### config.mk
export PLATFORM = asap7
export DESIGN_NAME = i8080_master
export DESIGN_NICKNAME = d
export VERILOG_FILES = /design/src/rtl/i8080_master.sv
export SDC_FILE = /design/constraint.sdc
export NUM_CORES = 1
export LEC_CHECK = 0
export ABC_AREA = 1
export BUFFER_PORTS_ARGS = -buffer_cell BUFx4_ASAP7_75t_R
export CAP_MARGIN = 40
export CELL_PAD_IN_SITES_DETAIL_PLACEMENT = 1
export CELL_PAD_IN_SITES_GLOBAL_PLACEMENT = 1
export CORE_MARGIN = 1
export CORE_UTILIZATION = 38
export CORNER = TC
export CTS_CLUSTER_SIZE = 10
export DETAILED_ROUTE_END_ITERATION = 10
export PLACE_DENSITY_LB_ADDON = 0.1
export SYNTH_ARGS = -nofsm -noshare
export SYNTH_HDL_FRONTEND = slang
export SYNTH_SLANG_ARGS = --single-unit
export TNS_END_PERCENT = 20
### constraint.sdc
# times in ps, capacitances in fF
create_clock -name CLK -period 230 [get_ports CLK]
set_input_delay 57.5 -clock CLK [delete_from_list [all_inputs] [get_ports CLK]]
set_output_delay 57.5 -clock CLK [all_outputs]
set_load 5 [all_outputs]
### src/rtl/i8080_master.sv
// i8080_master: 8-bit 8080-style LCD bus initiator with programmable CS setup, strobe-low and strobe-high timing.
// Define I8080_CS_KEEP_EN to accept back-to-back requests in the last HOLD cycle without releasing CS.
module i8080_master #(
  parameter int CS_SETUP = 2,
  parameter int LOW_CYC  = 3,
  parameter int HIGH_CYC = 3,
  parameter int CNT_W    = 8
) (
  input  logic       CLK,
  input  logic       RST,
  input  logic       cmd_valid,
  output logic       cmd_ready,
  input  logic       cmd_rd,
  input  logic       cmd_rs,
  input  logic [7:0] cmd_data,
  output logic       rsp_valid,
  output logic [7:0] rsp_data,
  output logic       busy,
  output logic       i8080_CS,
  output logic       i8080_RS,
  output logic       i8080_WR,
  output logic       i8080_RD,
  output logic [7:0] i8080_DO,
  output logic       i8080_DOE,
  input  logic [7:0] i8080_DI
);

  typedef enum logic [1:0] {IDLE, SETUP, STROBE, HOLD} state_t;

  localparam logic [CNT_W-1:0] SETUP_LD = CNT_W'(CS_SETUP - 1);
  localparam logic [CNT_W-1:0] LOW_LD   = CNT_W'(LOW_CYC - 1);
  localparam logic [CNT_W-1:0] HIGH_LD  = CNT_W'(HIGH_CYC - 1);

  state_t           state;
  logic [CNT_W-1:0] cnt;
  logic             rd_q;
  logic             last;
  logic             accept;

  assign last = (cnt == '0);

`ifdef I8080_CS_KEEP_EN
  assign cmd_ready = !RST && ((state == IDLE) || ((state == HOLD) && last));
`else
  assign cmd_ready = !RST && (state == IDLE);
`endif

  assign accept = cmd_valid && cmd_ready;
  assign busy   = (state != IDLE);

  // Each state loads the down-counter on entry and leaves when it reaches zero.
  // A request accepted in HOLD (keep mode) re-enters SETUP with CS still low.
  always_ff @(posedge CLK) begin
    if (RST) begin
      state     <= IDLE;
      cnt       <= '0;
      rd_q      <= 1'b0;
      rsp_valid <= 1'b0;
      rsp_data  <= 8'h00;
      i8080_CS  <= 1'b1;
      i8080_RS  <= 1'b0;
      i8080_WR  <= 1'b1;
      i8080_RD  <= 1'b1;
      i8080_DO  <= 8'h00;
      i8080_DOE <= 1'b0;
    end else begin
      rsp_valid <= 1'b0;
      if (accept) begin
        state     <= SETUP;
        cnt       <= SETUP_LD;
        rd_q      <= cmd_rd;
        i8080_CS  <= 1'b0;
        i8080_RS  <= cmd_rs;
        i8080_DO  <= cmd_data;
        i8080_DOE <= !cmd_rd;
      end else begin
        case (state)
          SETUP: begin
            if (last) begin
              state <= STROBE;
              cnt   <= LOW_LD;
              if (rd_q) i8080_RD <= 1'b0;
              else      i8080_WR <= 1'b0;
            end else begin
              cnt <= cnt - 1'b1;
            end
          end
          STROBE: begin
            if (last) begin
              state    <= HOLD;
              cnt      <= HIGH_LD;
              i8080_WR <= 1'b1;
              i8080_RD <= 1'b1;
              if (rd_q) begin
                rsp_data  <= i8080_DI;
                rsp_valid <= 1'b1;
              end
            end else begin
              cnt <= cnt - 1'b1;
            end
          end
          HOLD: begin
            if (last) begin
              state     <= IDLE;
              i8080_CS  <= 1'b1;
              i8080_DOE <= 1'b0;
            end else begin
              cnt <= cnt - 1'b1;
            end
          end
          default: ;
        endcase
      end
    end
  end

endmodule

Word level (Yosys, flattened, before mapping)
Cells that the tools add are included.
Operators by class
  $add $sub $neg: 1
  equal/unequal tests: 13
  muxes and demuxes: 22
  bitwise logic cells: 3
  reductions and logical operators: 25
Operators with widths (number)
  $mux 8: 2
  $pmux 8 s2: 1
  $mux 1: 13
  $ne 2x2->1 const B: 6
  $ne 3x3->1 const B: 4
  $reduce_and 4->1: 3
  $reduce_and 5->1: 2
  $reduce_bool 2->1: 5
  $logic_not 8->1: 1
  $sub 8x1->8 const B: 1
  $mux 2: 3
  $pmux 2 s3: 1
  $reduce_and 2->1: 3
  $reduce_bool 3->1: 2
  $eq 2x2->1 const B: 2
  $pmux 1 s2: 2
  $reduce_bool 4->1: 1
  $reduce_or 2->1: 2
  $reduce_or 4->1: 1
  $not 1->1: 3
  $eq 2x1->1 const B: 1
  $logic_and 1x1->1: 2
  $logic_not 1->1: 2
  $logic_not 2->1: 1
Word-level totals
  bits in registers: 33
  bits of input ports: 21
  output and inout port bits: 24
  word-level logic and storage cells: 77

Logic depth before layout (Yosys ltp)
Gate-level depths: netlist of run 1.
  depth after elaboration: 5
  mapped depth: 8
  gate-level depth less buffers: 6

Least setup slack after synthesis of run 1
No wires, ideal clock.
  kind: register to register
  from: register state[0]
  to: register i8080_DO[0]
  data arrival time: 227.3 ps
  required time: 210.0 ps
  path slack: -17.2 ps
  stages on the path, launching flop included: 8
  period minus slack after synthesis: 247.2 ps
  path through: DFFHQNx1 BUFx6f NAND2x2 NOR2x2 NAND2x2 AND2x4 BUFx6f AO22x2
On the way
  word-level cells in the longest chain between the ends: 3
Ends and longest elaborated chain
  start: declaration: line 34  | state_t state;
  start signal: assignment: line 55  | state <= IDLE;
  start signal: assignment: line 69  | state <= SETUP;
  start signal: assignment: line 80  | state <= STROBE;
  $logic_not 2->1: line 45  | assign cmd_ready = !RST && (state == IDLE);
  $logic_and 1x1->1: line 45
  via cmd_ready: line 12  | output logic cmd_ready,
  $logic_and 1x1->1: line 48  | assign accept = cmd_valid && cmd_ready;
  end signal: assignment: line 74  | i8080_DO <= cmd_data;
  end: declaration: line 23  | output logic [7:0] i8080_DO,
The timed path passes the listed nets, and every way through them passes these cells.
A chain may end at the register's enable or synchronous reset.

Worst setup path after layout of run 1
  from: register state[1]
  to: output port busy
On the way
  word-level cells in the longest chain between the ends: 1
Ends and longest elaborated chain
  $reduce_bool 2->1: line 49  | assign busy = (state != IDLE);
  end: declaration: line 18  | output logic busy,
Every way passes these cells.

==> summary.txt, run 1 <==
Global route
  • Vias in the first global route: 1872
  • First-pass GRT wire length: 841 um
  • Overflow after GRT: 0
  • Largest net degree at the start of global routing: 12
  • GRT Util Overall: 0.0664

Floorplanning
  • Row count: 29
  • Height of the die: 10.0 um
  • I/O Pins: 45
  • DIE AREA: 101 um2
  • Initial core utilization: 0.391
  • Die W: 10.0 um
  • Core area: 62.6 um2

Critical path
  • Startpoint Class: register
  • CP required: 173 ps
  • Crit Path Max Fanout: 2
  • Worst flop-to-flop path startpoint: state[1]
  • Reg2Reg Depth: 7
  • R2r setup slk: -3 ps
  • Worst r2r dst: i8080_DO[2]
  • Critical Path AT: 186 ps
  • Crit end category: output port
  • Crit Path Category: reg -> out

Synthesis
  • Post-synth top area cell: DFFHQNx1
  • Top_reg_cell synth: DFFHQNx1
  • Area of the mapped netlist: 24.5 um2
  • Post-Syn Area per Cell: 0.132 um2
  • Synth top area share: 0.393
  • Seq cells post-synth: 33
  • Count leader, synth: INVx1
  • Register area share after synthesis: 0.393
  • Async SR Flop Fraction: 0
  • Syn nets: 206
  • Synth top cells by count: 37 x INVx1, 33 x DFFHQNx1, 21 x AOI21x1, 16 x NAND2x1, 13 x OAI21x1
  • Ys Warns: 1
  • Post-Synthesis Cells: 185
  • Top cells by area, synth: DFFHQNx1 39%, AOI21x1 10%, NAND3x1 7.2%
  • Yosys cell types: 23

Clock network
  • Clk buf depth: 2
  • Clock Latency Late Sink: 53 ps
  • Clock Sinks: 33
  • CTS root buffer: BUFx2
  • CTS tree: done
  • Clk pin slew, worst setup/hold paths: 35 ps
  • TritonCTS buffer count: 5
  • H-tree Lvls: 2

Timing
  • Slew at the pin closest to its max-slew limit: 51.8 ps
  • Final Critical Period: 243 ps
  • Clock Skew: 4.29 ps
  • Final worst slack: -13.4 ps
  • Fmax: 4.11 GHz
  • Endpoints failing setup: 8
  • Hold Vio Cnt, Final: 0
  • Hold_ws: 23.1 ps
  • Period utilization: 1.06
  • Setup TNS: -38.9 ps
  • RSZ-0062 raised after global routing: yes
  • Slew Limit Fails: 0
  • Slew HR: 0.838

Layout
  • Multi-input gate area: 12.1 um2
  • Final Core Density: 0.541
  • Antenna Cells: 0
  • Share of layout cells above drive strength 1: 0.422
  • Area grow syn2layout: 38.4%
  • Filler instances: 446
  • Register Area: 9.62 um2
  • Fin nets: 276

Routing
  • DR vias: 1714
  • DRC viols: 0
  • Antenna-violating nets left: 0
  • WL per Instance: 1.58 um
  • Drt pass-1 iters: 2
  • Initial DRC count: 16
  • Routed vias/inst: 5.46
  • Final wirelength: 497 um

Run status
  • Status: finished with violations
  • Failing checks: setup timing

Worst hold path
  • Min-delay src: RST
  • Hold worst-path end: cnt[0]
  • Hold WC Path Type: in -> reg
  • Hold path cells: 2

Placed design
  • Placer Congestion: 0.521
  • Detailed placement HPWL: 394 um
  • Port bufs: 44

Flow run
  • Max cap viols: 0

Pwr
  • Pwr/cell area: 24400 nW/um2
  • VDD IR max: 5390 uV
  • Pleak: 33.9 nW
## area by class of cell
class / count / area share
timing repair buffer: 71 / 0.216
multi-input combinational: 104 / 0.359
tap: 58 / 0.0499
inverter: 40 / 0.0555
sequential: 33 / 0.284
clock buffer: 8 / 0.0357
## report_power, final
| group | switching, mW | internal (mW) |
|---|---|---|
| Sequential | 0.0160 | 0.217 |
| Clock | 0.0630 | 0.101 |
| Combinational | 0.238 | 0.190 |
| Total | 0.317 | 0.508 |
## worst max path at each step
stage	start	endpoint	slack [ps]	cells past startpoint
after floorplan	state[0]	i8080_DO[0]	-17	7
after global placement	cnt[5]	i8080_RD	-7	6
after detailed placement	cnt[5]	i8080_RD	-13	6
after CTS	state[1]	busy	-16	3
after global routing	state[1]	busy	-22	3
final	state[1]	busy	-13	3
## layer usage
metal | vias up | global-route usage | wire [um]
M1 | 723 | - | -
M7 | - | 0 | 0
M3 | 73 | 0.135 | 239
M5 | 0 | 0.0311 | 27
M2 | 890 | 0.128 | 192
M4 | 28 | 0.0306 | 37
M6 | 0 | 0 | 0
## per-stage QoR
| stage | setup WS, ps | cell area (um2) | power (mW) | instances |
|---|---|---|---|---|
| after global placement | -7.19 | 31.2 | 0.618 | 296 |
| after global routing | -22.2 | 33.9 | 0.853 | 314 |
| final | -13.4 | 33.9 | 0.825 | 314 |
| after detailed placement | -13.3 | 31.2 | 0.624 | 296 |
| after floorplan | -17.2 | 24.5 | 0.533 | 185 |
| after CTS | -15.9 | 33.3 | 0.814 | 310 |
## logic make-up after synthesis
logic type / Yosys count / synth area share
flip-flops: 33 / 0.393
AO/OA/AOI/OAI: 51 / 0.248
XOR/XNOR: 3 / 0.0197
AND/OR/NAND/NOR: 50 / 0.223
buffers and inverters: 48 / 0.116
## state kept, by name, indices dropped and copies added (netlist names)
name       cells
cnt            8
i8080_DO       8
rsp_data       8
state          2
i8080_CS       1
i8080_DOE      1
i8080_RD       1
i8080_RS       1
i8080_WR       1
rd_q           1
rsp_valid      1
## layout by cell type (no fill, tap or decap), drive strengths merged
cell type,count
XNOR2,2
NAND2,18
OAI21,13
NOR2,11
XOR2,1
AND2,5
AOI211,1
OA21,1
AO21,6
NAND3,11
BUF,79
OR3,1
AND3,4
DFFHQN,33
AO22,9
INV,40
AOI21,21
## repair_timing
item,4_1_cts,5_1_grt
pin swaps,1,6
endpoints found under the setup margin,19,21
hold buffers,0,0
resized for setup,10,4
setup buffers,6,6
## worst max-delay path, cell delays in order (launching register included)
cell	delay, ps
DFFHQNx1	70
NAND2x2	24
BUFx6f	21
BUFx6f	18
No activity file was read; power rests on OpenSTA's default activity.
==> run 2, diff against run 1 <==
--- a/config.mk
+++ b/config.mk
@@ -11,7 +11,7 @@
 export CELL_PAD_IN_SITES_DETAIL_PLACEMENT = 1
 export CELL_PAD_IN_SITES_GLOBAL_PLACEMENT = 1
 export CORE_MARGIN = 1
-export CORE_UTILIZATION = 38
+export CORE_UTILIZATION = 40
 export CORNER = TC
 export CTS_CLUSTER_SIZE = 10
 export DETAILED_ROUTE_END_ITERATION = 10
==> constraint.sdc (replaced) <==
# times in ps, capacitances in fF
create_clock -name CLK -period 310 [get_ports CLK]
set_input_delay 77.5 -clock CLK [delete_from_list [all_inputs] [get_ports CLK]]
set_output_delay 77.5 -clock CLK [all_outputs]
set_load 5 [all_outputs]
==> run 2 against run 1 <==
  * The run now ends clean
  * Utilization is 1.5 points lower
  * Critical path depth unchanged
  * Clock skew down 0.16 ps
  * Die area down 4.0%
  * Worst hold slack gained 24 ps
  * Non-clock buffer count down 23
  * Clock-buffer cell count is 2 lower
  * Setup slack improved by 23 ps
  * Cell count decreased by 8.0%
  * Largest cell class unchanged
==> summary.txt, run 2 (synthesis gave the netlist of run 1 again) <==
Routing
  • DR vias: 1625 (-5.2%)
  • Wire length on M4: 28 um (-24%)
  • Top routing layer in use: M5
  • Initial DRC count: 9 (-7)
  • Antenna-violating nets left: 0 (unchanged)
  • M3 WL: 236 um (-1.3%)
  • Wl on M2: 187 um (-2.6%)
  • WL per Instance: 1.64 um (+3.4%)
  • Routed vias/inst: 5.62 (+3.0%)
  • DRC viols: 0 (unchanged)
  • Drt pass-1 iters: 2 (unchanged)
  • Final wirelength: 473 um (-4.8%)

Critical path
  • CP peak stage delay: 84 ps (+14 ps)
  • Crit Path Max Fanout: 6 (+4)
  • Slowest library cell on the worst path: DFFHQNx2
  • Crit end category: output port
  • CP required: 233 ps (+60 ps)
  • Critical Path AT: 223 ps (+37 ps)
  • Top delay family on crit path: flip-flops
  • Startpoint Class: register
  • Crit Path Category: reg -> out
  • Crit-path cells: NAND2x2 > BUFx3 > BUFx4
  • CP bufs+invs: 2 (unchanged)

Timing
  • Setup TNS: 0 ps (+38.9 ps)
  • Endpoints failing setup: 0 (-8)
  • Period utilization: 0.968
  • Clock Skew: 4.13 ps (-0.162 ps)
  • Slew at the pin closest to its max-slew limit: 109 ps (+57.0 ps)
  • RSZ-0062 raised after global routing: no
  • Hold_ws: 47.6 ps (+24.5 ps)
  • Hold Vio Cnt, Final: 0 (unchanged)
  • Fmax: 3.33 GHz
  • Slew Limit Fails: 0 (unchanged)
  • Slew HR: 0.660 (-0.178)
  • Final worst slack: 9.85 ps (+23.3 ps)
  • Final Critical Period: 300 ps

Clock network
  • Post-CTS resize count: 0 (-10)
  • CTS tree: done
  • TritonCTS buffer count: 5 (unchanged)
  • Clock Sinks: 33 (unchanged)
  • Clk buf depth: 2 (unchanged)
  • H-tree Lvls: 2 (unchanged)
  • CTS root buffer: BUFx2
  • Hold-fix buffers at CTS: 0 (unchanged)
  • Clock Latency Late Sink: 53 ps (about the same)
  • Post-CTS Setup Inserts: 0 (-6)
  • Clk pin slew, worst setup/hold paths: 36 ps (about the same)

Floorplanning
  • Height of the die: 9.82 um (-2.0%)
  • Core area: 58.8 um2 (-6.1%)
  • Die W: 9.82 um (-2.0%)
  • DIE AREA: 96.5 um2 (-4.0%)
  • Row count: 28 (-3.4%)
  • I/O Pins: 45 (unchanged)
  • Initial core utilization: 0.416 (+0.0252)

Global route
  • Largest net degree at the start of global routing: 14 (+2)
  • Vias in the first global route: 1775 (-5.2%)
  • Overflow after GRT: 0 (unchanged)
  • First-pass GRT wire length: 795 um (-5.5%)
  • GRT Util Overall: 0.0637 (-0.00273)

Pwr
  • Pwr/cell area: 17100 nW/um2 (-30%)
  • VDD IR max: 3360 uV (-38%)
  • Switching Fraction: 0.417 (+0.0330)
  • Net Switching: 0.220 mW (-30%)
  • Comb pwr share: 0.470 (-0.049)
  • Sequential power share: 0.338 (+0.056)
  • Clock Power Share: 0.191 (-0.008)
  • Internal Power: 0.308 mW (-39%)
  • Pleak: 28.2 nW (-17%)

Layout
  • Post-route insts no fill: 289 (-8.0%)
  • Fin nets: 253 (-8.3%)
  • Most common cell after layout, fill and taps aside: BUFx4
  • Area grow syn2layout: 26.3%
  • Top Registers: cnt (8), i8080_DO (8), rsp_data (8)
  • Share of layout cells above drive strength 1: 0.352 (-0.0699)
  • Antenna Cells: 0 (unchanged)
  • Most frequent cells in the layout: 44 x BUFx4, 37 x INVx1, 32 x DFFHQNx1, 21 x AOI21x1, 16 x NAND2x1

Placed design
  • Placer Congestion: 0.521 (about the same)
  • Detailed placement HPWL: 391 um (-0.86%)
  • Port bufs: 44 (unchanged)
  • Worst slack, placed: 42.7 ps (+55.9 ps)
  • Post-Place Cells: 281 (-5.1%)

Flow run
  • Max cap viols: 0 (unchanged)

Run status
  • Status: completed

Worst hold path
  • Hold WC Path Type: in -> reg
==> run 2: worst paths after layout <==
path         slack (ps)  depth (start not counted)           to         from
min reg2reg          54                          1       cnt[7]       cnt[7]
max                  10                          3         busy     state[1]
min                  48                          2  i8080_DO[6]  cmd_data[6]
max reg2reg          38                          6  rsp_data[7]       cnt[0]
==> run 2: power groups by stage <==
stage | Clock (mW) | Sequential, mW | Combinational (mW)
floorplan | 0 | 0.179 | 0.217
global placement | 0 | 0.184 | 0.247
detailed placement | 0 | 0.185 | 0.250
CTS | 0.102 | 0.179 | 0.251
global route | 0.105 | 0.181 | 0.261
finish | 0.101 | 0.179 | 0.249
==> run 2: worst reg2reg max path, delay by kind of cell, from the launching register on <==
kind	cells	stage delay (ps)
and+or+nand+nor	3	112
DFF	1	72
AOI/OAI and AO/OA	2	40
buffers and inverters	1	34
==> run 2: per-layer routing <==
layer  track usage  up-vias
M2           0.131      854
M3           0.131       65
M1               -      677
M6               0        0
M7               0        -
M4          0.0233       29
M5          0.0239        0
==> run 2: through the flow <==
step | util | cell area (um2) | power (mW)
finish | 0.526 | 30.9 | 0.529
detailed placement | 0.509 | 29.9 | 0.436
global placement | 0.509 | 29.9 | 0.431
global route | 0.526 | 30.9 | 0.547
CTS | 0.526 | 30.9 | 0.532
floorplan | - | 24.5 | 0.396
==> run 2: area by class of cell <==
class | instances | area (um2)
Fill cell | 413 | 27.9
Clock buffer | 6 | 0.802
Sequential cell | 33 | 9.64
Timing Repair Buffer | 48 | 4.84
Clock inverter | 2 | 0.175
Multi-Input combinational cell | 104 | 12.0
Tap cell | 56 | 1.63
Inverter | 40 | 1.81
==> run 3, diff against run 2 <==
--- a/config.mk
+++ b/config.mk
@@ -15,6 +15,7 @@
 export CORNER = TC
 export CTS_CLUSTER_SIZE = 10
 export DETAILED_ROUTE_END_ITERATION = 10
+export MAX_ROUTING_LAYER = M5
 export PLACE_DENSITY_LB_ADDON = 0.1
 export SYNTH_ARGS = -nofsm -noshare
 export SYNTH_HDL_FRONTEND = slang
==> run 3 against run 2 <==
  * First-iteration DRC count decreased by 44%
  * Sequential share of layout area is the same
  * Sequential cell count unchanged
  * Critical path type unchanged
  * Highest routed layer unchanged
==> summary.txt, run 3 (synthesis gave the netlist of run 1 again) <==
Placed design
  • Placer Congestion: 0.536 (+2.8%)
  • Detailed placement HPWL: 391 um (unchanged)
  • Port bufs: 44 (unchanged)

Timing
  • Final Critical Period: 300 ps (-0.591 ps)
  • Endpoints failing setup: 0 (unchanged)
  • Setup TNS: 0 ps (unchanged)
  • Clock Skew: 4.52 ps (+0.393 ps)
  • Slew at the pin closest to its max-slew limit: 109 ps (+0.171 ps)
  • RSZ-0062 raised after global routing: no
  • Hold Vio Cnt, Final: 0 (unchanged)
  • Fmax: 3.34 GHz (+0.20%)
  • Slew HR: 0.660 (about the same)
  • Period utilization: 0.966 (-0.00191)
  • Slew Limit Fails: 0 (unchanged)

Global route
  • Overflow after GRT: 0 (unchanged)
  • Vias in the first global route: 1773 (-0.11%)
  • Largest net degree at the start of global routing: 14 (unchanged)
  • First-pass GRT wire length: 795 um (unchanged)
  • GRT Util Overall: 0.0827 (+0.0190)

Layout
  • Filler instances: 413 (unchanged)
  • Share of layout cells above drive strength 1: 0.352 (unchanged)
  • Most frequent cells in the layout: 44 x BUFx4, 37 x INVx1, 32 x DFFHQNx1, 21 x AOI21x1, 16 x NAND2x1
  • Area grow syn2layout: 26.3% (unchanged)
  • Antenna Cells: 0 (unchanged)
  • Most common cell after layout, fill and taps aside: BUFx4
  • Multi-input gate area: 12.0 um2 (unchanged)
  • Fin nets: 253 (unchanged)
  • Register Area: 9.64 um2 (unchanged)
  • Top Registers: cnt (8), i8080_DO (8), rsp_data (8)

Pwr
  • Pwr/cell area: 17100 nW/um2 (about the same)
  • VDD IR max: 3360 uV (about the same)
  • Net Switching: 0.220 mW (about the same)
  • Sequential power share: 0.339 (about the same)
  • Internal Power: 0.308 mW (about the same)
  • Switching Fraction: 0.417 (about the same)
  • Total Power: 0.529 mW (about the same)
  • Clock Power Share: 0.191 (about the same)
  • Pleak: 28.2 nW (unchanged)
  • Comb pwr share: 0.470 (about the same)

Routing
  • WL per Instance: 1.63 um (-0.42%)
  • Antenna-violating nets left: 0 (unchanged)
  • Initial DRC count: 5 (-4)
  • Drt pass-1 iters: 3 (+1)
  • DRC viols: 0 (unchanged)
  • Routed vias/inst: 5.61 (-0.31%)
  • Final wirelength: 471 um (-0.42%)
  • DR vias: 1620 (-0.31%)

Clock network
  • TritonCTS buffer count: 5 (unchanged)
  • Clk pin slew, worst setup/hold paths: 36 ps (about the same)
  • CTS tree: done
  • Clock Latency Late Sink: 53 ps (about the same)
  • Clock Sinks: 33 (unchanged)
  • CTS root buffer: BUFx2
  • H-tree Lvls: 2 (unchanged)
  • Clk buf depth: 2 (unchanged)

Floorplanning
  • I/O Pins: 45 (unchanged)
  • Initial core utilization: 0.416 (unchanged)
  • Height of the die: 9.82 um (unchanged)
  • Row count: 28 (unchanged)
  • Die W: 9.82 um (unchanged)
  • DIE AREA: 96.5 um2 (unchanged)
  • Core area: 58.8 um2 (unchanged)

Critical path
  • Startpoint Class: register
  • CP required: 233 ps (about the same)
  • Crit end category: output port
  • Crit Path Category: reg -> out
  • Crit Path Max Fanout: 6 (unchanged)
  • Critical Path AT: 222 ps (about the same)

Worst hold path
  • Hold WC Path Type: in -> reg

Run status
  • Status: completed

Flow run
  • Max cap viols: 0 (unchanged)
==> run 3: cell counts in the layout (fill, tap and decap cells not counted) <==
Identical to the previous run, type by type.
==> run 3: final cells by class <==
class,count,area share
clock inverter,2,0.00566
inverter,40,0.0585
multi-input combinational,104,0.389
tap,56,0.0528
clock buffer,6,0.0259
timing repair buffer,48,0.157
sequential,33,0.312
==> run 3: path summary, 6_finish.rpt <==
kind / startpoint / end / slack [ps] / cells past startpoint
worst min-delay path: cmd_data[6] / i8080_DO[6] / 47 / 2
worst max-delay path: state[1] / busy / 10 / 3
worst min register to register: cnt[7] / cnt[7] / 54 / 1
worst max register to register: cnt[0] / rsp_data[7] / 39 / 6
==> run 3: repair_timing <==
action                     CTS  global route
gates resized for setup      0             1
setup endpoints to repair    0             1
setup buffers                0             0
hold buffers                 0             0
==> run 3: power by group through the flow <==
stage / registers (mW) / logic [mW] / clock network (mW)
6_report: 0.179 / 0.249 / 0.101
5_1_grt: 0.181 / 0.261 / 0.105
4_1_cts: 0.179 / 0.251 / 0.102
3_5_place_dp: 0.185 / 0.250 / 0
3_3_place_gp: 0.184 / 0.247 / 0
2_1_floorplan: 0.179 / 0.217 / 0
==> run 3: worst max-delay path: stages, from the launching register on <==
cell and delay [ps]:
DFFHQNx2 83, NAND2x2 23, BUFx3 28, BUFx4 32
==> run 3: through the flow <==
step	setup WS [ps]	utilization	hold slack (ps)	std cells	instance area [um2]
6_report	10.4	0.526	47.0	289	30.9
5_1_grt	0.661	0.526	43.2	289	30.9
4_1_cts	4.78	0.526	46.7	289	30.9
3_5_place_dp	42.6	0.509	54.5	281	29.9
3_3_place_gp	48.6	0.509	55.0	281	29.9
2_1_floorplan	62.8	-	52.1	185	24.5
==> run 3: layer usage <==
layer / up-vias / part of all wire / routed length, um / global-route usage
M7: - / 0 / 0 / -
M6: 0 / 0 / 0 / -
M5: 0 / 0.047 / 22 / 0.0252
M4: 30 / 0.053 / 25 / 0.0233
M3: 63 / 0.49 / 232 / 0.130
M2: 850 / 0.40 / 190 / 0.131
M1: 677 / - / - / -
